===== config.mk =====
export PLATFORM = asap7
export DESIGN_NAME = hazard_controller
export DESIGN_NICKNAME = d
export VERILOG_FILES = /design/src/rtl/hazard_controller.sv
export SDC_FILE = /design/constraint.sdc
export NUM_CORES = 1
export LEC_CHECK = 0
export ABC_AREA = 0
export ABC_CLOCK_PERIOD_IN_PS = 624
export BUFFER_PORTS_ARGS = -buffer_cell BUFx4_ASAP7_75t_R
export CORE_MARGIN = 1
export CORE_UTILIZATION = 57
export CORNER = BC
export CTS_CLUSTER_DIAMETER = 25
export DETAILED_ROUTE_END_ITERATION = 10
export PLACE_DENSITY_LB_ADDON = 0.15
export SLEW_MARGIN = 20
export SYNTH_ARGS = -nofsm -noshare
export SYNTH_HDL_FRONTEND = slang
export SYNTH_SLANG_ARGS = --single-unit
export TNS_END_PERCENT = 20

===== constraint.sdc =====
# times in ps, capacitances in fF
create_clock -name clk -period 624 [get_ports clk]
set_clock_uncertainty 10 [all_clocks]
set_input_delay 31.2 -clock clk [delete_from_list [all_inputs] [get_ports clk]]
set_output_delay 31.2 -clock clk [all_outputs]
set_load 1 [all_outputs]

===== src/rtl/hazard_controller.sv =====
// Pipeline hazard/sequencing controller: load-use stalls, taken-branch squash,
// mul/div issue scheduling with a busy window, and a saturating stall counter.
module hazard_controller #(
  parameter int MD_CYCLES = 32,
  parameter int CNT_W     = 16
) (
  input  logic             clk,
  input  logic             rst,
  input  logic [4:0]       RS1_IFID,
  input  logic [4:0]       RS2_IFID,
  input  logic             usesRs1_IFID,
  input  logic             usesRs2_IFID,
  input  logic [4:0]       RD_IDEX,
  input  logic             memRead_IDEX,
  input  logic             md_IFID,
  input  logic             hiloUse_IFID,
  input  logic             branchTaken_EX,
  output logic             PCWrite,
  output logic             IFIDWrite,
  output logic             bubble_IDEX,
  output logic             flush_IFID,
  output logic             md_start,
  output logic             md_busy,
  output logic [CNT_W-1:0] stall_cycles
);
  localparam int CW = $clog2(MD_CYCLES);
  localparam logic [0:0]    S_RUN    = 1'b0;
  localparam logic [0:0]    S_BUSY   = 1'b1;
  localparam logic [CW-1:0] CNT_LOAD = CW'(MD_CYCLES - 1);

  logic [0:0]       state_q, state_d;
  logic [CW-1:0]    cnt_q, cnt_d;
  logic [CNT_W-1:0] scnt_q, scnt_d;
  logic             lu, mh, stall, issue;

  assign lu = memRead_IDEX && (RD_IDEX != 5'd0) &&
              ((usesRs1_IFID && (RD_IDEX == RS1_IFID)) ||
               (usesRs2_IFID && (RD_IDEX == RS2_IFID)));
  assign mh    = md_busy && (md_IFID || hiloUse_IFID);
  assign stall = (lu || mh) && !branchTaken_EX;
  assign issue = md_IFID && (state_q == S_RUN) && !lu && !branchTaken_EX;

  assign md_busy      = (state_q == S_BUSY);
  assign stall_cycles = scnt_q;

  // Reset forces a squash-everything posture; the taken branch outranks any stall.
  always_comb begin
    PCWrite     = 1'b1;
    IFIDWrite   = 1'b1;
    bubble_IDEX = 1'b0;
    flush_IFID  = 1'b0;
    md_start    = 1'b0;
    if (!rst) begin
      PCWrite     = 1'b0;
      IFIDWrite   = 1'b0;
      bubble_IDEX = 1'b1;
      flush_IFID  = 1'b1;
    end else if (branchTaken_EX) begin
      bubble_IDEX = 1'b1;
      flush_IFID  = 1'b1;
    end else begin
      md_start = issue;
      if (stall) begin
        PCWrite     = 1'b0;
        IFIDWrite   = 1'b0;
        bubble_IDEX = 1'b1;
      end
    end
  end

  // A taken branch never aborts the busy window: the mul/div is older.
  always_comb begin
    state_d = state_q;
    cnt_d   = cnt_q;
    if (state_q == S_RUN) begin
      if (issue) begin
        state_d = S_BUSY;
        cnt_d   = CNT_LOAD;
      end
    end else if (cnt_q == '0) begin
      state_d = S_RUN;
    end else begin
      cnt_d = cnt_q - CW'(1);
    end
  end

  always_comb begin
    scnt_d = scnt_q;
    if (!PCWrite && !branchTaken_EX && (scnt_q != '1))
      scnt_d = scnt_q + CNT_W'(1);
  end

  always_ff @(posedge clk or negedge rst) begin
    if (!rst) begin
      state_q <= S_RUN;
      cnt_q   <= '0;
      scnt_q  <= '0;
    end else begin
      state_q <= state_d;
      cnt_q   <= cnt_d;
      scnt_q  <= scnt_d;
    end
  end
endmodule


## Yosys cells after proc, flatten, opt, wreduce, memory -nomap -nowiden

Cells that the tools add are included.

- Register bits: 22
- Latch bits: 0
- Bits in writable memories: 0
- Bits in read-only memories: 0
- Output and inout bits: 22
- Word-level logic and storage cells: 47
- Memories: 0

- $add $sub $neg: 2
- Multipliers: 0
- Divide/modulo/power cells: 0
- $lt $le $gt $ge: 0
- Equality and inequality tests: 4
- Shifts and indexed selects: 0
- Mux-type cells: 16
- Bitwise gates (word level): 1
- Reduce and logical (&&, ||, !) cells: 21

Operators with widths:

| cell | number |
|---|---|
| $add 16x1->16 const B | 1 |
| $ne 16x16->1 const B | 1 |
| $mux 5 | 3 |
| $mux 1 | 13 |
| $logic_and 1x1->1 | 11 |
| $eq 5x5->1 | 2 |
| $logic_not 5->1 | 1 |
| $reduce_bool 5->1 | 1 |
| $sub 5x1->5 const B | 1 |
| $logic_not 1->1 | 3 |
| $logic_or 1x1->1 | 3 |
| $ne 2x2->1 const B | 1 |
| $reduce_and 2->1 | 1 |
| $reduce_bool 2->1 | 1 |
| $not 1->1 | 1 |

## Depth between registers and ports, before layout

Gate-level depths: netlist (run 1).

- Depth in word-level cells: 12
- Depth in mapped cells: 8
- Mapped depth without buffers: 6

## Worst setup path before layout (run 1)

Ideal clock, no wire load.

- Path type: register to register
- Start point: register scnt_q[3], in the netlist stall_cycles[3]
- End point: register scnt_q[8], in the netlist stall_cycles[8]
- Library setup time: 15.4 ps
- Arrival: 206.5 ps
- Setup slack: 392.1 ps
- Stages on the path, launching flop included: 8
- Cells stage by stage: DFFASRHQNx1 > OR5x1 > OR5x2 > OAI22x1 > OAI21x1 > BUFx6f > AND3x2 > XNOR2x1

- Word-level cells in the longest chain between the ends: 2

RTL lines:

| what | line | source |
|---|---|---|
| from (decl) | 33 | `logic [CNT_W-1:0] scnt_q, scnt_d;` |
| from (signal assigned) | 101 | `scnt_q <= scnt_d;` |
| parallel branches: the longest is 2 deep, another holds $add 16x1->16 | - |  |

Parallel ways; which one is timed is not known.
A chain may end at the register's enable or synchronous reset.

## Worst setup path after layout (run 1)

- Start point: register scnt_q[3], in the netlist stall_cycles[3]
- End point: register scnt_q[11], in the netlist stall_cycles[11]

Same word-level chain as after synthesis.

==> flow_metrics.tcl, run 1 <==
set metrics [dict create \
    holdPathEnd "stall_cycles[15]" \
    leakage_nw 16.7 \
    clkPwrFrac_pct 9.0 \
    layout-drive-gt1-share_pct 43.9 \
    crit_required_ps 640 \
    wl_um 388 \
    die-width_um 8.03 \
    start_util_pct 58.2 \
    rows 22 \
    cap_violations 0 \
    grt_pass1_vias 1485 \
    ctsRootBufferMaster "BUFx2" \
    synth_area_sq_um 20.7 \
    dieArea_sq_um 64.4 \
    reg2reg_slack_ps 364 \
    drt_iter0_drc 52 \
    cts.sinks 22 \
    synth.ff_latch_count 22 \
    route.detailed.wl_per_inst_um 1.52 \
    startpoint "stall_cycles[3]" \
    port_buffers 44 \
    nets 236 \
    seqPwrFrac_pct 41.0 \
    htree_levels 1 \
    cts_tree "done" \
    pin_count 45 \
    p_comb_share_pct 50.0 \
    finalHoldViolCount 0 \
    ir_drop_uv 3130 \
    synthCells 145 \
    whs_path_depth 3 \
    firstDrtPassIters 4 \
    m3WireLength_um 203 \
    cts.path.max_buffers 2 \
    criticalPathCategory "register to register" \
    post-route-min-period_ps 260 \
    seq_area_frac_synth_pct 40.3 \
    crit_fanout 14 \
    worst_pin_slew_ps 82.6 \
    hp-class "primary input to register" \
    routed_via_density 5.88 \
    grt_max_degree 28 \
    ctsResizeCount 0 \
    wl_m2_um 126 \
    power.internal_mw 0.172 \
    ant_nets 0 \
    yosys_warnings 1 \
    final-max-slew-violation-count 0 \
    r2r-end "stall_cycles[11]" \
    overflow 0 \
    clk_latency_ps 36 \
    clkTransAtPathRegs_ps 29 \
    p_sw_mw 0.0999 \
    tns_ps 0 \
    period_share_pct 41.7 \
    gp_congestion 0.486 \
    cts-hold-fix-buffers 1 \
    grt_pass1_wl_um 639 \
    die_y_um 8.03 \
    core_sq_um 35.6 \
    power_density_nw_per_um2 9890 \
    status "completed" \
    wl_m4_um 26 \
    maxSlewHeadroom_pct 74.2 \
    startpoint_type "register" \
    max_freq_ghz 3.84 \
    r2r-start "stall_cycles[3]" \
    finalSetupViolations 0 \
    dp_cells 250 \
    cp_data_arrival_time_ps 276 \
    track_usage_pct 7.72 \
    antenna_cells 0 \
    swShare_pct 36.8 \
    avgSynthCellArea_sq_um 0.143 \
    drc 0 \
    area_growth_pct 32.7 \
    post-dp-hpwl_um 328 \
    rsz0062_at_grt "false" \
    fin_cells 256 \
    hp-start "branchTaken_EX" \
    post-cts-setup-buffers 0 \
    critPathCaptureType "register" \
    r2r_cells 6 \
    synth_cell_types 29 \
    numCtsBuffers 3 \
    dr_total_vias 1505 \
]
[power groups by stage]
stage                     logic (mW)  registers, mW  clock network, mW
final                          0.136          0.111             0.0245
after global routing           0.142          0.113             0.0264
after CTS                      0.136          0.111             0.0249
after detailed placement       0.136          0.113                  0
after global placement         0.134          0.112                  0
after floorplan               0.0983          0.108                  0
[cell usage after synthesis]
cell type	number	area [sq um]
BUFx6f	1	0.146
OR5x1	3	0.350
OR3x1	7	0.612
AND3x1	5	0.437
AND3x2	3	0.306
OAI22x1	1	0.146
XNOR2x2	15	2.41
INVx2	3	0.175
AND4x2	4	0.467
XNOR2x1	6	1.05
DFFASRHQNx1	22	8.34
AND2x2	4	0.350
AO21x1	3	0.262
OA211x2	4	0.467
OR3x4	1	0.131
INVx1	22	0.962
BUFx2	3	0.219
OAI21x1	3	0.350
NOR2x1	9	0.787
NAND2x1	5	0.437
OR5x2	1	0.131
TIEHIx1	1	0.0437
OR2x2	1	0.0875
AND2x4	2	0.292
AND4x1	3	0.306
AOI22x1	1	0.146
OR4x1	2	0.204
AOI21x1	5	0.583
OA21x2	5	0.510
[placed cells by master (no fill, tap or decap)]
cell type	n
BUFx4	44
INVx1	22
DFFASRHQNx1	22
TIEHIx1	22
XNOR2x2	15
NOR2x1	9
OR3x1	7
XNOR2x1	6
NAND2x1	5
OA21x2	5
AND3x1	5
AOI21x1	5
BUFx2	5
AND2x2	4
OA211x2	4
AND4x2	4
INVx2	3
OR5x1	3
AND4x1	3
AO21x1	3
OAI21x1	3
AND3x2	3
AND2x4	2
OR4x1	2
AOI22x1	1
OR2x2	1
OR5x2	1
OAI22x1	1
OR3x4	1
INVx3	1
[how the worst max path moves through the flow]
stage | to | slack [ps] | cells past startpoint
2_1_floorplan | stall_cycles[8] | 392 | 7
3_3_place_gp | stall_cycles[9] | 372 | 6
3_5_place_dp | stall_cycles[11] | 367 | 6
4_1_cts | stall_cycles[11] | 365 | 6
5_1_grt | stall_cycles[11] | 358 | 6
6_report | stall_cycles[11] | 364 | 6
[cell type report]
cell class	count	area (sq um)
flip-flops and latches	22	8.34
multi-input cells	93	10.8
well taps	44	1.28
repair buffers	46	4.64
tie cells	22	0.962
fillers	182	8.14
clock buffers	3	0.219
inverters	25	1.14
clock inverters	1	0.0729
[flip-flops by register name (all words and copies together), names as in the netlist]
name          count
cnt_q             5
md_busy           1
stall_cycles     16
[logic make-up after synthesis]
| group | synth area share (%) |
|---|---|
| other | 0.211 |
| buffers and inverters | 7.25 |
| AO/OA/AOI/OAI | 11.9 |
| XOR/XNOR | 16.7 |
| AND/OR/NAND/NOR | 23.7 |
| flip-flops | 40.3 |
[metrics by stage]
step | instance area [sq um] | worst slack, ps | total power [mW] | hold WS [ps] | utilization, %
final | 27.5 | 364 | 0.272 | 9.28 | 77.1
after global routing | 27.5 | 358 | 0.281 | 8.00 | 77.1
after CTS | 27.4 | 365 | 0.272 | 0.886 | 76.9
after detailed placement | 27.0 | 367 | 0.249 | 29.9 | 75.9
after global placement | 27.0 | 372 | 0.246 | 29.5 | 75.9
after floorplan | 21.6 | 392 | 0.206 | 4.30 | -
[worst max-delay path, stage by stage (launching register included)]
cell	delay, ps
DFFASRHQNx1	54
OR5x1	38
OR5x2	46
OAI22x1	17
OAI21x1	35
AND4x2	27
XNOR2x2	20
[metal layers]
layer / global-route usage (%) / vias to the layer above / share of wire [%]
M5: 4.76 / 0 / 8.0
M2: 14.5 / 802 / 32
M3: 16.4 / 87 / 52
M7: 0 / - / 0
M6: 0 / 0 / 0
M1: - / 581 / -
M4: 2.20 / 35 / 6.7
(Power assumes the default switching activity.)
==> run 2: changes to the inputs <==
Settings changed: ABC_CLOCK_PERIOD_IN_PS 624 to 225, CORE_UTILIZATION 57 to 48.
Clock period 624 ps to 225 ps, I/O delays scaled along.
==> run 2 against run 1 <==
  * Count of clock-buffer cells in the layout unchanged
  * The flow now finishes with violations (negative setup slack)
  * Sequential share of layout area decreased by 2.0 points
  * Cell area up 6.9%
  * Setup slack got worse by 370 ps
  * Wire length grew 11%
  * Non-clock buffer count up 20
  * Critical endpoint is now stall_cycles[14]
  * Final cell count increased by 9.4%
  * Sequential cell count is the same
  * Die area up 14%
  * Critical path type unchanged
==> flow_metrics.tcl, run 2 (synthesized netlist as in run 1, its figures left out) <==
set metrics [dict create \
    grt_max_degree 23 \
    firstDrtPassIters 3 \
    drc 0 \
    power_mw 0.819 \
    final_common_cell "BUFx4" \
    cts.sinks 22 \
    grt_pass1_vias 1614 \
    clkTransAtPathRegs_ps 30 \
    die_y_um 8.57 \
    ir_drop_uv 5300 \
    leakage_nw 18.4 \
    cts_tree "done" \
    nets 256 \
    largest_reg_flops 16 \
    core_sq_um 42.3 \
    port_buffers 44 \
    finalInstanceArea_sq_um 29.4 \
    final-max-slew-violation-count 0 \
    multi_input_area_sq_um 10.8 \
    final_cell_mix "BUFx4 (44), INVx1 (22), DFFASRHQNx1 (22), TIEHIx1 (22), BUFx3 (17)" \
    gp_congestion 0.503 \
    drt_iter0_drc 11 \
    violations "negative setup slack" \
    route.detailed.wl_per_inst_um 1.54 \
    maxSlewHeadroom_pct 76.6 \
    ctsRootBufferMaster "BUFx2" \
    pin_count 45 \
    routed_via_density 5.67 \
    ant_nets 0 \
    antenna_cells 0 \
    dp_cells 269 \
    regArea_sq_um 8.34 \
    period_share_pct 102 \
    cp_data_arrival_time_ps 255 \
    crit_fanout 4 \
    post-route-min-period_ps 231 \
    tns_ps -29.6 \
    worst_pin_slew_ps 74.9 \
    htree_levels 1 \
    max_freq_ghz 4.34 \
    cap_violations 0 \
    startpoint_type "register" \
    critPathCaptureType "register" \
    dr_total_vias 1587 \
    area_growth_pct 41.8 \
    track_usage_pct 7.32 \
    criticalPathCategory "register to register" \
    dieArea_sq_um 73.4 \
    worst_slack_ps -5.61 \
    clk_latency_ps 36 \
    rows 24 \
    finalSetupViolations 10 \
    whs_ps 3.38 \
    place_area_sq_um 28.5 \
    cts.path.max_buffers 2 \
    numCtsBuffers 3 \
    post-dp-hpwl_um 344 \
    die-width_um 8.57 \
    hp-class "primary input to async pin" \
    nFillCells 238 \
    fin_cells 280 \
    crit_required_ps 249 \
    power_density_nw_per_um2 27900 \
    wl_um 430 \
    status "complete, but fails checks" \
    rsz0062_at_grt "true" \
    grt_pass1_wl_um 703 \
    layout-drive-gt1-share_pct 48.7 \
    overflow 0 \
    start_util_pct 48.9 \
    finalHoldViolCount 0 \
]
==> run 2: repair_timing <==
action	in CTS	in global routing
setup buffers	2	0
hold buffers	4	0
endpoints found under the hold margin	23	0
resized for setup	1	0
pin swaps	6	0
endpoints found under the setup margin	8	15
gates cloned	1	0
==> run 2: worst paths after layout <==
check                                    to  slack (ps)        startpoint  cells after the start
setup reg to reg           stall_cycles[14]          -6   stall_cycles[1]                      6
min in group clk                   cnt_q[4]           9           md_IFID                      4
setup / recovery           stall_cycles[14]          -6   stall_cycles[1]                      6
hold / removal                     cnt_q[2]           3               rst                      3
hold reg to reg            stall_cycles[15]          31  stall_cycles[15]                      1
max in group asynchronous   stall_cycles[2]         181               rst                      3
==> run 2: final cells by class <==
class,instances,area share [%]
tie,22,3.28
clock inverter,1,0.248
clock buffer,3,0.745
sequential,22,28.4
inverter,25,3.87
timing repair buffer,66,21.8
tap,48,4.77
multi-input combinational,93,36.8
==> run 2: through the flow <==
stage	setup WS, ps	utilization (%)
2_1_floorplan	-4.94	-
3_3_place_gp	-2.10	67.4
3_5_place_dp	-5.25	67.4
4_1_cts	-4.30	69.4
5_1_grt	-9.81	69.4
6_report	-5.61	69.4
==> run 2: worst max-delay path, cell delays in order (launching register included) <==
cell	delay [ps]
DFFASRHQNx1	47
OR5x1	37
OR5x2	45
BUFx3	17
OR3x4	33
OR4x1	25
OA21x2	13
==> run 2: per-layer routing <==
layer | wire (um) | track usage (%) | up-vias
M2 | 146 | 14.1 | 849
M7 | 0 | 0 | -
M6 | 0 | 0 | 0
M5 | 30 | 3.56 | 0
M1 | - | - | 621
M3 | 223 | 15.9 | 81
M4 | 29 | 1.92 | 36
==> run 2: report_power, final <==
group / leakage (nW) / switching (mW) / internal (mW)
Combinational: 15.5 / 0.194 / 0.268
Sequential: 2.71 / 0.0517 / 0.236
Clock: 0.179 / 0.0480 / 0.0208
Total: 18.4 / 0.294 / 0.525
==> run 3: changes to the inputs <==
Settings changed: SKIP_CTS_REPAIR_TIMING from default to 1.
==> run 3 against run 2 <==
  * The flow still finishes with violations (negative setup slack)
  * Final cell count down 0.36%
  * Count of clock-buffer cells in the layout unchanged
  * Via count about the same
  * Wire length down 1.4%
  * Cell area down 0.30%
  * Clock power about the same
==> flow_metrics.tcl, run 3 (synthesized netlist as in run 1, its figures left out) <==
set metrics [dict create \
    critPathTopFamily "simple AND/OR/NAND/NOR gates" \
    layout-drive-gt1-share_pct 48.5 \
    nets 255 \
    rows 24 \
    r2r_cells 6 \
    status "complete, but fails checks" \
    drc 0 \
    critical_path_buf_inv_count 1 \
    final_cell_mix "BUFx4 (44), INVx1 (22), DFFASRHQNx1 (22), TIEHIx1 (22), BUFx3 (16)" \
    final_common_cell "BUFx4" \
    area_growth_pct 41.4 \
    crit_fanout 4 \
    wl_um 424 \
    r2r-start "stall_cycles[1]" \
    whs_ps 3.24 \
    worst_slack_ps -5.96 \
    ctsRootBufferMaster "BUFx2" \
    violations "negative setup slack" \
    grt_use_m2_pct 13.5 \
    track_usage_pct 6.99 \
    criticalPathCategory "register to register" \
    cap_violations 0 \
    routed_via_density 5.68 \
    firstDrtPassIters 3 \
    ant_nets 0 \
    use_m4_pct 1.87 \
    multi_input_area_sq_um 10.8 \
    rsz0062_at_grt "true" \
    die-width_um 8.57 \
    crit_required_ps 249 \
    reg2reg_slack_ps -6 \
    finalInstanceArea_sq_um 29.3 \
    drt_iter0_drc 10 \
    slowest_delay_ps 47 \
    cp_cell_sequence "OR5x1, OR5x2, BUFx3, OR3x4, OR4x1, OA21x2" \
    period_share_pct 103 \
    cts_tree "done" \
    pin_count 45 \
    core_sq_um 42.3 \
    antenna_cells 0 \
    leakage_nw 18.3 \
    finalSetupViolations 10 \
    critPathCaptureType "register" \
    clk_latency_ps 36 \
    numCtsBuffers 3 \
    use_m3_pct 15.0 \
    r2r-end "stall_cycles[14]" \
    power_density_nw_per_um2 27900 \
    dieArea_sq_um 73.4 \
    grt_max_degree 28 \
    post-route-min-period_ps 231 \
    cp_data_arrival_time_ps 255 \
    cts.sinks 22 \
    grt_pass1_vias 1560 \
    maxSlewHeadroom_pct 76.8 \
    cts.path.max_buffers 2 \
    ir_drop_uv 5080 \
    largest_reg_flops 16 \
    route.detailed.wl_per_inst_um 1.52 \
    worst_pin_slew_ps 74.4 \
    dr_total_vias 1586 \
    die_y_um 8.57 \
    final-max-slew-violation-count 0 \
    htree_levels 1 \
    overflow 0 \
    startpoint_type "register" \
    max_freq_ghz 4.33 \
    place_area_sq_um 28.5 \
    post-dp-hpwl_um 344 \
    grt_pass1_wl_um 670 \
    tns_ps -29.5 \
    port_buffers 44 \
    gp_congestion 0.503 \
    regArea_sq_um 8.34 \
    hp-class "primary input to async pin" \
    clkTransAtPathRegs_ps 30 \
    nFillCells 239 \
    start_util_pct 48.9 \
    busiest_layer "M3" \
    finalHoldViolCount 0 \
    crit_path_top_delay_cell "DFFASRHQNx1" \
]
==> run 3: cell count changes in the layout (fill, tap and decap cells not counted), sizes merged <==
cell  previous run  this run
BUF             69        68
==> run 3: worst max-delay path by stage <==
stage,startpoint,cells after the start,end
3_3_place_gp,stall_cycles[4],7,stall_cycles[9]
6_report,stall_cycles[1],6,stall_cycles[14]
5_1_grt,stall_cycles[1],7,stall_cycles[11]
2_1_floorplan,stall_cycles[2],7,stall_cycles[8]
4_1_cts,stall_cycles[4],7,stall_cycles[9]
3_5_place_dp,stall_cycles[4],7,stall_cycles[9]
==> run 3: power breakdown <==
group          internal, mW  total, mW  switching (mW)
Combinational         0.267      0.460           0.193
Sequential            0.236      0.287          0.0516
Clock                0.0208     0.0689          0.0481
Total                 0.523      0.816           0.293
==> run 3: stage by stage <==
step | total power [mW] | util [%] | setup slack [ps] | cells
after detailed placement | 0.747 | 67.4 | -5.25 | 269
final | 0.816 | 69.1 | -5.96 | 279
after global placement | 0.737 | 67.4 | -2.10 | 269
after floorplan | 0.572 | - | -4.94 | 166
after global routing | 0.844 | 69.1 | -9.88 | 279
after CTS | 0.813 | 68.0 | -7.98 | 273
==> run 3: layout make-up <==
class / instances / area share (%)
Inverter: 25 / 3.88
Clock inverter: 1 / 0.249
Sequential cell: 22 / 28.5
Tap cell: 48 / 4.78
Multi-Input combinational cell: 93 / 37.0
Timing Repair Buffer: 65 / 21.6
Clock buffer: 3 / 0.747
Tie cell: 22 / 3.29
==> run 3: layer usage <==
| layer | up-vias | wire length [um] | part of all wire (%) |
|---|---|---|---|
| M1 | 619 | - | - |
| M2 | 846 | 145 | 34 |
| M3 | 85 | 218 | 51 |
| M4 | 36 | 30 | 7.1 |
| M5 | 0 | 29 | 6.8 |
| M6 | 0 | 0 | 0 |
| M7 | - | 0 | 0 |
==> run 3: tightest hold or removal path, delay by kind of cell <==
family,cells,cell delay (ps)
buf+inv,3,66
